**src/rtl/imem_arbiter_if.sv**
```systemverilog
// imem_arbiter_if: requester and SRAM-side signal bundle for imem_arbiter.
// slave  = arbiter side, master = requesters plus the SRAM model.
interface imem_arbiter_if #(
  parameter int AW = 32,
  parameter int DW = 32
);
  // fetch requester (read-only)
  logic          f_req;
  logic [AW-1:0] f_addr;
  logic          f_gnt;
  logic          f_rvalid;
  logic [DW-1:0] f_rdata;
  // loader / debug requester (read/write, optional burst lock)
  logic          l_req;
  logic          l_we;
  logic          l_lock;
  logic [AW-1:0] l_addr;
  logic [DW-1:0] l_wdata;
  logic          l_gnt;
  logic          l_rvalid;
  logic [DW-1:0] l_rdata;
  // SRAM port
  logic          mem_cs;
  logic          mem_oe;
  logic          mem_we;
  logic [AW-1:0] mem_addr;
  logic [DW-1:0] mem_din;
  logic [DW-1:0] mem_dout;
  // status
  logic          misalign;

  modport slave (
    input  f_req, f_addr,
    input  l_req, l_we, l_lock, l_addr, l_wdata,
    input  mem_dout,
    output f_gnt, f_rvalid, f_rdata,
    output l_gnt, l_rvalid, l_rdata,
    output mem_cs, mem_oe, mem_we, mem_addr, mem_din,
    output misalign
  );

  modport master (
    output f_req, f_addr,
    output l_req, l_we, l_lock, l_addr, l_wdata,
    output mem_dout,
    input  f_gnt, f_rvalid, f_rdata,
    input  l_gnt, l_rvalid, l_rdata,
    input  mem_cs, mem_oe, mem_we, mem_addr, mem_din,
    input  misalign
  );
endinterface

```
**src/rtl/imem_arbiter.sv**
```systemverilog
// imem_arbiter: single-port instruction SRAM arbiter between CPU fetch and
// the loader/debug port. Grants and SRAM controls are combinational; read
// data returns registered one cycle after the grant.
// Optional: define IMEM_ARB_STATS_EN to add the conflict_cnt output.
module imem_arbiter #(
  parameter int AW       = 32,
  parameter int DW       = 32,
  parameter int LOCK_MAX = 8
) (
  input  logic                clk,
  input  logic                rst_n,
  imem_arbiter_if.slave       bus
`ifdef IMEM_ARB_STATS_EN
  ,
  output logic [15:0]         conflict_cnt
`endif
);

  typedef enum logic {REQ_F = 1'b0, REQ_L = 1'b1} req_e;

  localparam logic [7:0] LOCK_MAX_C = 8'(LOCK_MAX);

  logic          f_gnt, l_gnt;
  logic          both, lock_hold, any_mis;
  req_e          last_q, last_d;
  logic [7:0]    lock_cnt_q, lock_cnt_d;
  logic          l_gnt_prev_q;
  logic          f_rvalid_q, l_rvalid_q, misalign_q;
  logic [DW-1:0] f_rdata_q, l_rdata_q;

  // Grant selection: lock keeps a bursting loader on, bounded by LOCK_MAX
  // while fetch waits; otherwise round-robin against the last winner.
  always_comb begin
    f_gnt     = 1'b0;
    l_gnt     = 1'b0;
    both      = bus.f_req & bus.l_req;
    lock_hold = bus.l_lock & l_gnt_prev_q;
    if (both) begin
      if (lock_hold) begin
        if (lock_cnt_q < LOCK_MAX_C) l_gnt = 1'b1;
        else                         f_gnt = 1'b1;
      end else if (last_q == REQ_L) begin
        f_gnt = 1'b1;
      end else begin
        l_gnt = 1'b1;
      end
    end else if (bus.f_req) begin
      f_gnt = 1'b1;
    end else if (bus.l_req) begin
      l_gnt = 1'b1;
    end
  end

  // Next arbitration state: last winner and locked-grant counter.
  always_comb begin
    last_d     = last_q;
    lock_cnt_d = lock_cnt_q;
    if (f_gnt)      last_d = REQ_F;
    else if (l_gnt) last_d = REQ_L;
    // Dropping l_lock or serving fetch ends the burst accounting.
    if (f_gnt || !bus.l_lock)
      lock_cnt_d = 8'd0;
    else if (l_gnt && lock_hold && bus.f_req)
      lock_cnt_d = lock_cnt_q + 8'd1;
  end

  // SRAM drive from the winner; all zero when idle.
  always_comb begin
    bus.mem_cs   = 1'b0;
    bus.mem_oe   = 1'b0;
    bus.mem_we   = 1'b0;
    bus.mem_addr = '0;
    bus.mem_din  = '0;
    if (f_gnt) begin
      bus.mem_cs   = 1'b1;
      bus.mem_oe   = 1'b1;
      bus.mem_addr = bus.f_addr;
    end else if (l_gnt) begin
      bus.mem_cs   = 1'b1;
      bus.mem_addr = bus.l_addr;
      if (bus.l_we) begin
        bus.mem_we  = 1'b1;
        bus.mem_din = bus.l_wdata;
      end else begin
        bus.mem_oe  = 1'b1;
      end
    end
  end

  // Misaligned accesses are still issued unmodified; only flagged.
  assign any_mis = (f_gnt & (|bus.f_addr[1:0])) | (l_gnt & (|bus.l_addr[1:0]));

  // Arbitration state registers.
  always_ff @(posedge clk or negedge rst_n) begin
    if (!rst_n) begin
      last_q       <= REQ_L;
      lock_cnt_q   <= 8'd0;
      l_gnt_prev_q <= 1'b0;
    end else begin
      last_q       <= last_d;
      lock_cnt_q   <= lock_cnt_d;
      l_gnt_prev_q <= l_gnt;
    end
  end

  // Read return: capture mem_dout at the grant edge, rvalid for one cycle;
  // rdata holds until that requester's next read.
  always_ff @(posedge clk or negedge rst_n) begin
    if (!rst_n) begin
      f_rvalid_q <= 1'b0;
      l_rvalid_q <= 1'b0;
      f_rdata_q  <= '0;
      l_rdata_q  <= '0;
      misalign_q <= 1'b0;
    end else begin
      f_rvalid_q <= f_gnt;
      l_rvalid_q <= l_gnt & ~bus.l_we;
      misalign_q <= any_mis;
      if (f_gnt)               f_rdata_q <= bus.mem_dout;
      if (l_gnt && !bus.l_we)  l_rdata_q <= bus.mem_dout;
    end
  end

  assign bus.f_gnt    = f_gnt;
  assign bus.l_gnt    = l_gnt;
  assign bus.f_rvalid = f_rvalid_q;
  assign bus.l_rvalid = l_rvalid_q;
  assign bus.f_rdata  = f_rdata_q;
  assign bus.l_rdata  = l_rdata_q;
  assign bus.misalign = misalign_q;

`ifdef IMEM_ARB_STATS_EN
  logic [15:0] conflict_q;

  // Saturating count of cycles where both requesters contend.
  always_ff @(posedge clk or negedge rst_n) begin
    if (!rst_n)                             conflict_q <= 16'd0;
    else if (both && conflict_q != 16'hFFFF) conflict_q <= conflict_q + 16'd1;
  end

  assign conflict_cnt = conflict_q;
`endif

endmodule

```
**src/flat_wrapper.sv**
```systemverilog
// flat-port wrapper written by rule: the top's interface ports become plain ports
module imem_arbiter_flat 
#(
  parameter int AW       = 32,
  parameter int DW       = 32,
  parameter int LOCK_MAX = 8
)
  (clk, rst_n, bus_f_req, bus_f_addr, bus_l_req, bus_l_we, bus_l_lock, bus_l_addr, bus_l_wdata, bus_mem_dout, bus_f_gnt, bus_f_rvalid, bus_f_rdata, bus_l_gnt, bus_l_rvalid, bus_l_rdata, bus_mem_cs, bus_mem_oe, bus_mem_we, bus_mem_addr, bus_mem_din, bus_misalign);
  imem_arbiter_if #(.AW(AW), .DW(DW)) bus_i ();
  input  logic clk;
  input  logic rst_n;
  input wire logic [$bits(bus_i.f_req)-1:0] bus_f_req;
  input wire logic [$bits(bus_i.f_addr)-1:0] bus_f_addr;
  input wire logic [$bits(bus_i.l_req)-1:0] bus_l_req;
  input wire logic [$bits(bus_i.l_we)-1:0] bus_l_we;
  input wire logic [$bits(bus_i.l_lock)-1:0] bus_l_lock;
  input wire logic [$bits(bus_i.l_addr)-1:0] bus_l_addr;
  input wire logic [$bits(bus_i.l_wdata)-1:0] bus_l_wdata;
  input wire logic [$bits(bus_i.mem_dout)-1:0] bus_mem_dout;
  output wire logic [$bits(bus_i.f_gnt)-1:0] bus_f_gnt;
  output wire logic [$bits(bus_i.f_rvalid)-1:0] bus_f_rvalid;
  output wire logic [$bits(bus_i.f_rdata)-1:0] bus_f_rdata;
  output wire logic [$bits(bus_i.l_gnt)-1:0] bus_l_gnt;
  output wire logic [$bits(bus_i.l_rvalid)-1:0] bus_l_rvalid;
  output wire logic [$bits(bus_i.l_rdata)-1:0] bus_l_rdata;
  output wire logic [$bits(bus_i.mem_cs)-1:0] bus_mem_cs;
  output wire logic [$bits(bus_i.mem_oe)-1:0] bus_mem_oe;
  output wire logic [$bits(bus_i.mem_we)-1:0] bus_mem_we;
  output wire logic [$bits(bus_i.mem_addr)-1:0] bus_mem_addr;
  output wire logic [$bits(bus_i.mem_din)-1:0] bus_mem_din;
  output wire logic [$bits(bus_i.misalign)-1:0] bus_misalign;
  assign bus_i.f_req = bus_f_req;
  assign bus_i.f_addr = bus_f_addr;
  assign bus_i.l_req = bus_l_req;
  assign bus_i.l_we = bus_l_we;
  assign bus_i.l_lock = bus_l_lock;
  assign bus_i.l_addr = bus_l_addr;
  assign bus_i.l_wdata = bus_l_wdata;
  assign bus_i.mem_dout = bus_mem_dout;
  assign bus_f_gnt = bus_i.f_gnt;
  assign bus_f_rvalid = bus_i.f_rvalid;
  assign bus_f_rdata = bus_i.f_rdata;
  assign bus_l_gnt = bus_i.l_gnt;
  assign bus_l_rvalid = bus_i.l_rvalid;
  assign bus_l_rdata = bus_i.l_rdata;
  assign bus_mem_cs = bus_i.mem_cs;
  assign bus_mem_oe = bus_i.mem_oe;
  assign bus_mem_we = bus_i.mem_we;
  assign bus_mem_addr = bus_i.mem_addr;
  assign bus_mem_din = bus_i.mem_din;
  assign bus_misalign = bus_i.misalign;
  imem_arbiter #(.AW(AW), .DW(DW), .LOCK_MAX(LOCK_MAX)) u_core (.clk(clk), .rst_n(rst_n), .bus(bus_i));
endmodule
```
**config.mk**
```make
export PLATFORM = asap7
export DESIGN_NAME = imem_arbiter_flat
export DESIGN_NICKNAME = d
export VERILOG_FILES = /design/src/rtl/imem_arbiter_if.sv /design/src/rtl/imem_arbiter.sv /design/src/flat_wrapper.sv
export SDC_FILE = /design/constraint.sdc
export NUM_CORES = 1
export LEC_CHECK = 0
export BUFFER_PORTS_ARGS = -buffer_cell BUFx4_ASAP7_75t_R
export CAP_MARGIN = 20
export CORE_ASPECT_RATIO = 1.25
export CORE_MARGIN = 1.2
export CORE_UTILIZATION = 49
export CORNER = WC
export CTS_CLUSTER_SIZE = 30
export DETAILED_ROUTE_END_ITERATION = 10
export GPL_TIMING_DRIVEN = 1
export PLACE_DENSITY = 0.79
export SETUP_SLACK_MARGIN = 15.0
export SYNTH_ARGS = -nofsm -noshare
export SYNTH_HDL_FRONTEND = slang
export SYNTH_SLANG_ARGS = --single-unit
```
**constraint.sdc**
```tcl
# times in ps, capacitances in fF
create_clock -name clk -period 598 [get_ports clk]
set_input_delay 59.8 -clock clk [delete_from_list [all_inputs] [get_ports clk]]
set_output_delay 59.8 -clock clk [all_outputs]
set_load 2 [all_outputs]
```
Yosys cells after proc, flatten, opt, wreduce, memory -nomap -nowiden
Cells that the tools add are included.
{"block": "word_totals", "register_bits": 77, "in_bits": 134, "output_inout_bits": 136, "wordCells": 55}
{"block": "op_classes", "addsub": 1, "magnitude_cmp": 1, "n_mux": 28, "bitwise_logic": 7, "reduce_logical": 10}
{"cell": "2-to-1 mux 32 bit", "n": 5}
{"cell": "2-to-1 mux 1 bit", "n": 21}
{"cell": "2-to-1 mux 8 bit", "n": 2}
{"cell": "adder 8 x 1 -> 8 bit (second input constant)", "n": 1}
{"cell": "< comparator 8 x 4 -> 1 bit (second input constant)", "n": 1}
{"cell": "bitwise AND 1 bit", "n": 5}
{"cell": "nonzero test 2 bit", "n": 2}
{"cell": "OR reduction 2 bit", "n": 2}
{"cell": "logical AND 1 bit", "n": 3}
{"cell": "logical NOT 1 bit", "n": 2}
{"cell": "logical OR 1 bit", "n": 1}
{"cell": "inverter 1 bit", "n": 1}
{"cell": "bitwise OR 1 bit", "n": 1}

Longest topological paths before layout
Gate-level depths: netlist of the first run.
{"block": "logic_depth", "depth_word": 8, "mapped_depth": 7}

Worst setup path after synthesis of the first run
Ideal clock, no wire load.
{"block": "synth_path", "kind": "register -> output", "from": "reg u_core.lock_cnt_q[6]", "to": "out bus_mem_addr[23]", "arrival_time_ps": 397.8, "t_required_ps": 538.2, "path_slack_ps": 140.4, "path_stages_with_launch": 8, "path_buffers": 3, "cell_sequence": "DFFASRHQNx1 > AND5x2 > AND3x1 > BUFx6f > OR3x2 > BUFx3 > AO32x1 > BUFx2"}
{"block": "synth_via", "elab_chain_cells": 6}
{"item": "from (decl)", "line_no": "imem_arbiter.sv:26", "source": "logic [7:0] lock_cnt_q, lock_cnt_d;"}
{"item": "from (signal assigned)", "line_no": "imem_arbiter.sv:101", "source": "lock_cnt_q <= lock_cnt_d;"}
{"item": "< comparator 8 x 4 -> 1 bit (*)", "line_no": "imem_arbiter.sv:40", "source": "if (lock_cnt_q < LOCK_MAX_C) l_gnt = 1'b1;"}
{"item": "2-to-1 mux 1 bit", "line_no": "imem_arbiter.sv:40"}
{"item": "2-to-1 mux 1 bit", "line_no": "imem_arbiter.sv:39", "source": "if (lock_hold) begin"}
{"item": "2-to-1 mux 1 bit", "line_no": "imem_arbiter.sv:38", "source": "if (both) begin"}
{"item": "2-to-1 mux 32 bit", "line_no": "imem_arbiter.sv:78", "source": "end else if (l_gnt) begin"}
{"item": "2-to-1 mux 32 bit (*)", "line_no": "imem_arbiter.sv:74", "source": "if (f_gnt) begin"}
{"item": "to (decl)", "line_no": "flat_wrapper.sv:29", "source": "output wire logic [$bits(bus_i.mem_addr)-1:0] bus_mem_addr;"}
Every way passes the cells marked *; elsewhere a longest branch is shown, timed or not.

Worst setup path after layout of the first run
{"block": "layout_path", "from": "reg u_core.lock_cnt_q[6]", "to": "out bus_mem_oe"}
{"block": "layout_via", "elab_chain_cells": 6}
{"item": "< comparator 8 x 4 -> 1 bit (*)", "line_no": "imem_arbiter.sv:40"}
{"item": "2-to-1 mux 1 bit", "line_no": "imem_arbiter.sv:40"}
{"item": "2-to-1 mux 1 bit", "line_no": "imem_arbiter.sv:39"}
{"item": "2-to-1 mux 1 bit", "line_no": "imem_arbiter.sv:38"}
{"item": "2-to-1 mux 1 bit", "line_no": "imem_arbiter.sv:78"}
{"item": "2-to-1 mux 1 bit (*)", "line_no": "imem_arbiter.sv:74"}
{"item": "to (decl)", "line_no": "flat_wrapper.sv:27", "source": "output wire logic [$bits(bus_i.mem_oe)-1:0] bus_mem_oe;"}
Marks and branches as above.

==> results of run 1 <==
## stage by stage
step / util / instances
global route: 0.6929 / 926
finish: 0.6929 / 926
detailed placement: 0.6784 / 909
CTS: 0.6904 / 924
floorplan: - / 649
global placement: 0.6784 / 909
## critical path, delay by kind of cell (launching register included)
kind	cells	cell delay, ps
and+or+nand+nor	3	164
DFF	1	98
AOI/OAI and AO/OA	1	58
buffers and inverters	2	98
## kinds of logic after synthesis
group	after synthesis	synth area share
flip-flops	77	0.3843
other	1	0.0005759
buffers and inverters	200	0.1691
XOR/XNOR	1	0.002112
AND/OR/NAND/NOR	151	0.1856
AO/OA/AOI/OAI	143	0.2582
## worst paths after layout
path | startpoint | end | slack [ps] | cells after the start
worst max-delay path | u_core.lock_cnt_q[6] | bus_mem_oe | 27 | 6
max in group asynchronous | rst_n | u_core.bus.l_rdata[27] | 406 | 2
worst min-delay path | rst_n | u_core.bus.l_rdata[4] | 1 | 1
min in group clk | bus_mem_dout[5] | u_core.bus.l_rdata[5] | 12 | 3
worst max register to register | u_core.lock_cnt_q[6] | u_core.bus.l_rdata[23] | 78 | 6
worst min register to register | u_core.bus.l_rdata[18] | u_core.bus.l_rdata[18] | 83 | 1
## flip-flops by register name, indices dropped and copies added (netlist names)
signal	count
u_core.bus.misalign	1
u_core.last_q	1
u_core.lock_cnt_q	8
u_core.l_gnt_prev_q	1
u_core.bus.l_rdata	32
u_core.bus.f_rdata	32
u_core.bus.f_rvalid	1
u_core.bus.l_rvalid	1
## layout by cell type, fill, tap and decap left out, types with 2 or more instances in the layout
master,instances
AND4x1,2
INVx4,2
DFFASRHQNx1,77
BUFx2,10
INVx1,75
TIEHIx1,77
AND3x1,28
OR4x1,32
NAND2x1,64
OAI22x1,31
AND3x2,8
OA211x2,32
AO21x1,5
AO32x1,35
OR2x2,4
BUFx4,278
OR3x1,2
OA31x2,3
OA222x2,32
BUFx3,3
AO31x2,2
NOR2x1,4
AND2x2,4
## routing by layer
layer | routed length [µm] | part of all wire | global-route usage | up-vias
M4 | 365 | 0.16 | 0.05805 | 175
M3 | 1130 | 0.49 | 0.2449 | 717
M2 | 664 | 0.29 | 0.2470 | 3664
M6 | 0 | 0 | 0 | 0
M5 | 164 | 0.071 | 0.04314 | 0
M7 | 0 | 0 | 0 | -
M1 | - | - | - | 2437
## power groups by stage
stage	sequential, mW	combinational [mW]	clock (mW)
final	0.139	0.185	0.0734
after global routing	0.140	0.192	0.0770
after CTS	0.139	0.184	0.0734
after detailed placement	0.142	0.183	0
after global placement	0.141	0.180	0
after floorplan	0.140	0.119	0
## what timing repair did
action,4_1_cts,5_1_grt
setup endpoints to repair,67,32
gates cloned,1,2
resized for setup,2,1
setup buffers,0,0
pin swaps,7,2
## layout make-up
cell class                      count  area (µm²)
Sequential cell                    77       29.19
Clock inverter                      3      0.2479
Fill cell                         781       45.90
Inverter                           76       3.339
Tap cell                          100       2.916
Clock buffer                       11       1.298
Timing Repair Buffer              284       28.71
Tie cell                           77       3.368
Multi-Input combinational cell    298       34.48
==> summary.txt, run 1 <==
Drt drc = 0
Core Rows = 50
RSZ-0062 raised after global routing = yes
Clock transition at path regs = 37 ps
Worst path max stage delay = 98 ps
Post-route clock period utilization = 0.9551
Leakage = 1107 nW
Total power = 0.3974 mW
CP max-delay cell = DFFASRHQNx1
Final min period = 571.1 ps
Post-Place Setup Slack = 84.24 ps
Pwr dens = 3837 mW/mm²
Avg WL per Cell = 2.511 µm
Yosys warning count = 1
Synthesis-to-finish area growth = 36.34%
Via count = 6,993
Final hold slack = 1.421 ps
CTS buffer count = 9
Worst-Margin Slew = 263.7 ps
Max-slew violation count = 0
Setup Skew = 5.730 ps
Final worst slack = 26.86 ps
Die Wd = 13.54 µm
Placer Congestion = 0.5680
WS Path Type = flop to output port
Worst-path cell chain = AND5x2, AND3x2, BUFx3, OA31x2, OR2x2, BUFx4
Count leader, synth = BUFx2
Largest net degree at the start of global routing = 69
Crit path launch type = flop
Worst Path Max Fanout = 17
Comb pwr share = 0.465
CP required = 538 ps
Final Hold Viols = 0
Area contributors post-synth = DFFASRHQNx1, BUFx2, NAND2x1, OA222x2, OAI22x1
Starting DRT DRC Count = 230
Yosys top cell by area = DFFASRHQNx1
Sequential fraction of the synthesis area = 0.3843
Worst-Skew Late Latency = 91 ps
Ys async rst share = 1.000
Antenna cells = 0
NumNets Final = 957
Total track usage = 0.1212
Cell count after synthesis = 573
IO Port Bufs = 269
Synth top cells by count = BUFx2, DFFASRHQNx1, INVx1, NAND2x1, AO32x1
Die area = 220.9 µm²
Synth unique cells = 31
Sequential power share = 0.350
DP Area = 101.4 µm²
Clock buffer depth = 2
Die Y = 16.32 µm
Core area = 149.4 µm²
Top FF cell, synth = DFFASRHQNx1
Peak supply drop = 2.246 mV
First-pass GRT wire length = 3455 µm
Final wirelength = 2325 µm
CTS tree = done
Clock sinks = 77
Internal = 0.2570 mW
Vias in the first global route = 6,550
Max cap viols = 0
Status = finished clean
Final TNS setup = 0 ps
Critical Path End Type = output port
Mean number of vias per cell = 7.552
Synthesized area per cell = 0.1325 µm²
DR pass1 iterations = 4
IO Count = 270
Worst min path class = primary input to asynchronous set/reset pin
Starting density of the core = 0.5082
GRT Residual Overflow = 0
Slew headroom = 0.1758
Hold_buf cts = 0
Achievable frequency = 1751 MHz
Final setup viols = 0
Crit path arrival time = 511 ps
Routed Antenna Nets = 0
Net Sw Power = 0.1393 mW
Hpwl dp = 1725 µm
Post-Layout Inst Area = 103.5 µm²
Yosys reg bits = 77
Proportion of layout cells with a drive suffix above 1 = 0.4734
Netlist Area Pre-Place = 75.95 µm²
Switching Share = 0.3504
Top cell type's share of synthesized area = 0.3843
CTS root buffer = BUFx4
H-tree depth = 3
Clock power share = 0.185
Note: power is estimated with default switching activity, not from simulation.
==> run 2, diff against run 1 <==
- ABC_AREA: not set -> 1
- CORE_UTILIZATION: 49 -> 48
- PLACE_DENSITY: 0.79 -> 0.8
==> run 2 against run 1 <==
Net effect:
- setup slack worse by 1.5 ps
- flip-flop and latch count unchanged
- critical path depth did not move
- hold slack gained 2.2 ps
- core utilization grew 5.2 points
- largest cell class is now registers
==> summary.txt, run 2 <==
Status = finished clean
Worst min path class = primary input to asynchronous set/reset pin
R2r setup slk = 130 ps
First-pass GRT wire length = 2876 µm
CTS buffer count = 9
Reg-to-reg startpoint = u_core.lock_cnt_q[4]
GRT Residual Overflow = 0
IO Count = 270
Starting density of the core = 0.4927
Max-slew violation count = 0
Worst-Margin Slew = 252.5 ps
Critical Path End Type = output port
H-tree depth = 3
Sequential fraction of the synthesis area = 0.4341
Setup Skew = 5.928 ps
Via count = 5,722
Die area = 203.0 µm²
Antenna cells = 0
Post-route clock period utilization = 0.9577
Leakage = 1130 nW
Crit path launch type = flop
Final min period = 572.7 ps
Count leader, synth = INVx1
IO Port Bufs = 269
Yosys warning count = 1
WL M2 = 578 µm
Starting DRT DRC Count = 118
Cell count after synthesis = 552
Top FF cell, synth = DFFASRHQNx1
Drt drc = 0
Vias in the first global route = 5,649
Yosys top cell by area = DFFASRHQNx1
Synthesized area per cell = 0.1218 µm²
Core Rows = 48
Final TNS setup = 0 ps
DR pass1 iterations = 2
Avg WL per Cell = 1.852 µm
Synth unique cells = 18
Pwr dens = 3603 mW/mm²
Crit path arrival time = 513 ps
Hpwl dp = 1547 µm
Yosys reg bits = 77
M3 wire len = 880 µm
WS Path Type = flop to output port
Total track usage = 0.1105
RSZ-0062 raised after global routing = no
Critical path origin = u_core.l_gnt_prev_q
NumNets Final = 1,034
Top cell type's share of synthesized area = 0.4341
Ys async rst share = 1.000
Clock sinks = 77
Worst reg2reg path depth = 8
Die Wd = 12.99 µm
Clock buffer depth = 2
Achievable frequency = 1746 MHz
Synth top cells by count = INVx1, NAND2x1, DFFASRHQNx1, OAI21x1, AND2x2
WL M4 = 241 µm
Post-Layout Inst Area = 101.7 µm²
CTS root buffer = BUFx4
Commonest non-fill, non-tap cells in the layout = BUFx4, INVx1, NAND2x1
Synthesis-to-finish area growth = 51.26%
Routed Antenna Nets = 0
CTS tree = done
Netlist Area Pre-Place = 67.24 µm²
Final wirelength = 1852 µm
Peak supply drop = 1.469 mV
Final Hold Viols = 0
DP Area = 99.76 µm²
Clock transition at path regs = 34 ps
CP required = 538 ps
Mean number of vias per cell = 5.722
Worst Path Max Fanout = 46
Placer Congestion = 0.5605
Final setup viols = 0
Core area = 136.5 µm²
Area contributors post-synth = DFFASRHQNx1, NAND2x1, OAI21x1, INVx1, OAI22x1
Proportion of layout cells with a drive suffix above 1 = 0.3827
Max cap viols = 0
Largest net degree at the start of global routing = 64
Commonest non-fill, non-tap cell in the layout = BUFx4
Die Y = 15.63 µm
Slew headroom = 0.2110
Worst-Skew Late Latency = 90 ps
R2r endpoint = u_core.bus.f_rdata[28]
## run 2: cell types whose count changed after synthesis, sizes merged, moves of 5 or more
cell,change
OR4,-32
NOR2,+5
NAND2,+43
BUF,-97
OA211,-32
INV,+104
OA222,-32
AO32,-35
OAI21,+69
AND3,-36
AND2,+33
## run 2: power by group
| group | leakage [nW] | total, mW | internal, mW | switching, mW |
|---|---|---|---|---|
| Combinational | 931 | 0.172 | 0.0829 | 0.0886 |
| Sequential | 175 | 0.124 | 0.119 | 0.00541 |
| Clock | 23.9 | 0.0700 | 0.0322 | 0.0377 |
| Total | 1130 | 0.366 | 0.234 | 0.132 |
## run 2: per-layer routing
| layer | track usage | share of wire |
|---|---|---|
| M7 | 0 | 0 |
| M6 | 0 | 0 |
| M5 | 0.05120 | 0.082 |
| M4 | 0.03883 | 0.13 |
| M3 | 0.2240 | 0.48 |
| M2 | 0.2271 | 0.31 |
## run 2: how the worst max path moves through the flow
| stage | end | slack, ps |
|---|---|---|
| after floorplan | bus_mem_oe | 183 |
| after global placement | bus_mem_addr[22] | 111 |
| after detailed placement | bus_mem_addr[0] | 102 |
| after CTS | bus_mem_addr[29] | 17 |
| after global routing | bus_mem_din[1] | 14 |
| final | bus_mem_addr[13] | 25 |
## run 2: kinds of logic after synthesis
group | Yosys count | share of synthesized area
other cells | 1 | 0.0006505
xor+xnor | 3 | 0.007155
flops | 77 | 0.4341
compound gates | 109 | 0.2025
simple gates | 155 | 0.2047
buf+inv | 207 | 0.1509
## run 2: metrics by stage
stage	setup slack (ps)	util	instances	total power [mW]	hold slack (ps)
6_report	25.31	0.7453	1000	0.3665	3.636
5_1_grt	14.41	0.7453	1000	0.3812	0.2002
4_1_cts	17.09	0.7422	995	0.3682	3.237
3_5_place_dp	102.0	0.7310	980	0.2995	95.23
3_3_place_gp	111.4	0.7310	980	0.2976	94.35
2_1_floorplan	183.5	-	628	0.2204	16.96
## run 2: worst max-delay path, stage by stage, from the launching register on
cell         delay, ps
DFFASRHQNx1        109
NOR2x1              44
OAI21x1             30
AOI21x1             43
BUFx10              64
OAI22x1             38
BUFx4               52
## run 2: area by class of cell
cell class	count	area (µm²)
clock buffers	14	1.414
repair buffers	288	29.10
tie cells	77	3.368
flip-flops and latches	77	29.19
clock inverters	1	0.07290
well taps	96	2.799
multi-input cells	267	27.88
inverters	180	7.888
fillers	757	34.76
## run 2: what timing repair did
action	4_1_cts	5_1_grt
gates cloned	0	0
hold buffers	0	1
endpoints found under the hold margin	0	1
setup buffers	0	4
resized for setup	2	2
pin swaps	1	1
endpoints found under the setup margin	64	64
==> run 3, diff against run 2 <==
- BUFFER_PORTS_ARGS: -buffer_cell BUFx4_ASAP7_75t_R -> -buffer_cell BUFx2_ASAP7_75t_R
==> run 3 against run 2 <==
Net effect:
- core utilization decreased by 3.3 points
- first-iteration DRC count increased by 1.7%
- cell count increased by 3.8%
- critical path type unchanged
- non-clock buffer count increased by 37
- maximum frequency increased by 2.7%
- combinational power decreased by 12%
- flip-flop and latch count unchanged
- clock skew decreased by 0.44 ps
- global-route usage decreased by 0.32 points
==> summary.txt, run 3 (synthesis results as in run 2) <==
DR pass1 iterations = 3
Crit path launch type = flop
WS Path Type = flop to output port
Clock sinks = 77
Family with the most delay on the worst path = simple AND/OR/NAND/NOR gates
WL M4 = 252 µm
Worst path max stage delay = 111 ps
IO Port Bufs = 269
Worst min path class = primary input to asynchronous set/reset pin
Status = finished clean
Layout filler cell count = 733
Worst-Margin Slew = 204.8 ps
Max cap viols = 0
IO Count = 270
Max-slew violation count = 0
Commonest non-fill, non-tap cell in the layout = BUFx2
NumNets Final = 1,071
Setup Skew = 5.486 ps
Total track usage = 0.1073
Core Rows = 48
CTS tree = done
Total power = 0.3616 mW
Placer Congestion = 0.5526
Worst path bufs/invs = 2
Avg WL per Cell = 1.749 µm
Pwr dens = 3718 mW/mm²
Achievable frequency = 1793 MHz
Hpwl dp = 1471 µm
Synthesis-to-finish area growth = 44.60%
GRT Residual Overflow = 0
First-pass GRT wire length = 2814 µm
Die Wd = 12.99 µm
Largest net degree at the start of global routing = 47
Crit path top cell by count = NOR2x1
Peak supply drop = 1.504 mV
Final setup viols = 0
Final min period = 557.7 ps
Starting DRT DRC Count = 120
Post-route clock period utilization = 0.9326
CTS root buffer = BUFx4
Clock transition at path regs = 38 ps
Worst Path Max Fanout = 33
Starting density of the core = 0.4927
Worst-path cell chain = NOR2x1, OAI21x1, AOI21x1, NOR2x1, BUFx3, AND2x2, BUFx2
Crit path arrival time = 498 ps
Vias in the first global route = 5,734
M3 wire len = 891 µm
Die area = 203.0 µm²
Core area = 136.5 µm²
WL M2 = 532 µm
Clock buffer depth = 2
Die Y = 15.63 µm
Antenna cells = 0
Multi-input logic area = 27.88 µm²
Mean number of vias per cell = 5.650
R2r setup slk = 141 ps
Drt drc = 0
Final hold slack = 4.220 ps
Worst-Skew Late Latency = 92 ps
CTS buffer count = 9
CP max-delay cell = DFFASRHQNx1
Proportion of layout cells with a drive suffix above 1 = 0.4076
DR top layer = M5
Routed Antenna Nets = 0
Register Area = 29.19 µm²
Commonest non-fill, non-tap cells in the layout = BUFx2, INVx1, NAND2x1
H-tree depth = 3
Via count = 5,865
Slew headroom = 0.3601
RSZ-0062 raised after global routing = no
Final TNS setup = 0 ps
Final Hold Viols = 0
Final wirelength = 1815 µm
Leakage = 946.4 nW
CP required = 538 ps
Critical Path End Type = output port
[run 3: what timing repair did]
item	4_1_cts	5_1_grt
hold buffers	36	0
pin swaps	1	2
setup endpoints to repair	64	65
endpoints found under the hold margin	101	0
resized for setup	2	2
gates cloned	0	0
setup buffers	0	9
[run 3: final cells by class]
cell class | instances | share of cell area
Sequential cell | 77 | 0.3002
Tap cell | 96 | 0.02879
Clock buffer | 13 | 0.01724
Tie cell | 77 | 0.03464
Inverter | 180 | 0.08112
Multi-Input combinational cell | 267 | 0.2867
Timing Repair Buffer | 325 | 0.2483
Clock inverter | 3 | 0.002999
[run 3: through the flow]
| stage | utilization | area (µm²) | setup WS (ps) | std cells |
|---|---|---|---|---|
| after floorplan | - | 70.57 | 183.5 | 628 |
| after global placement | 0.6733 | 91.88 | 121.2 | 977 |
| after detailed placement | 0.6733 | 91.88 | 112.2 | 977 |
| after CTS | 0.7073 | 96.52 | 14.64 | 1029 |
| after global routing | 0.7125 | 97.23 | 15.93 | 1038 |
| final | 0.7125 | 97.23 | 40.32 | 1038 |
[run 3: power by group]
group | total (mW) | switching (mW) | internal [mW] | leakage, nW
Clock | 0.0856 | 0.0423 | 0.0433 | 34.9
Sequential | 0.124 | 0.00549 | 0.118 | 175
Combinational | 0.152 | 0.0893 | 0.0620 | 736
Total | 0.362 | 0.137 | 0.224 | 946
[run 3: path summary, 6_finish.rpt]
kind / startpoint / cells after the start / to
worst min register to register: u_core.bus.l_rdata[30] / 3 / u_core.bus.l_rdata[30]
min in group clk: bus_mem_dout[20] / 4 / u_core.bus.l_rdata[20]
max in group asynchronous: rst_n / 3 / u_core.bus.f_rdata[13]
worst max-delay path: u_core.l_gnt_prev_q / 7 / bus_mem_din[31]
worst min-delay path: rst_n / 2 / u_core.bus.f_rdata[10]
worst max register to register: u_core.l_gnt_prev_q / 8 / u_core.bus.f_rdata[12]
[run 3: layer usage]
metal,GRT usage,vias to the layer above
M1,-,2288
M2,0.2070,2985
M3,0.2295,438
M4,0.04042,154
M5,0.04564,0
M6,0,0
M7,0,-
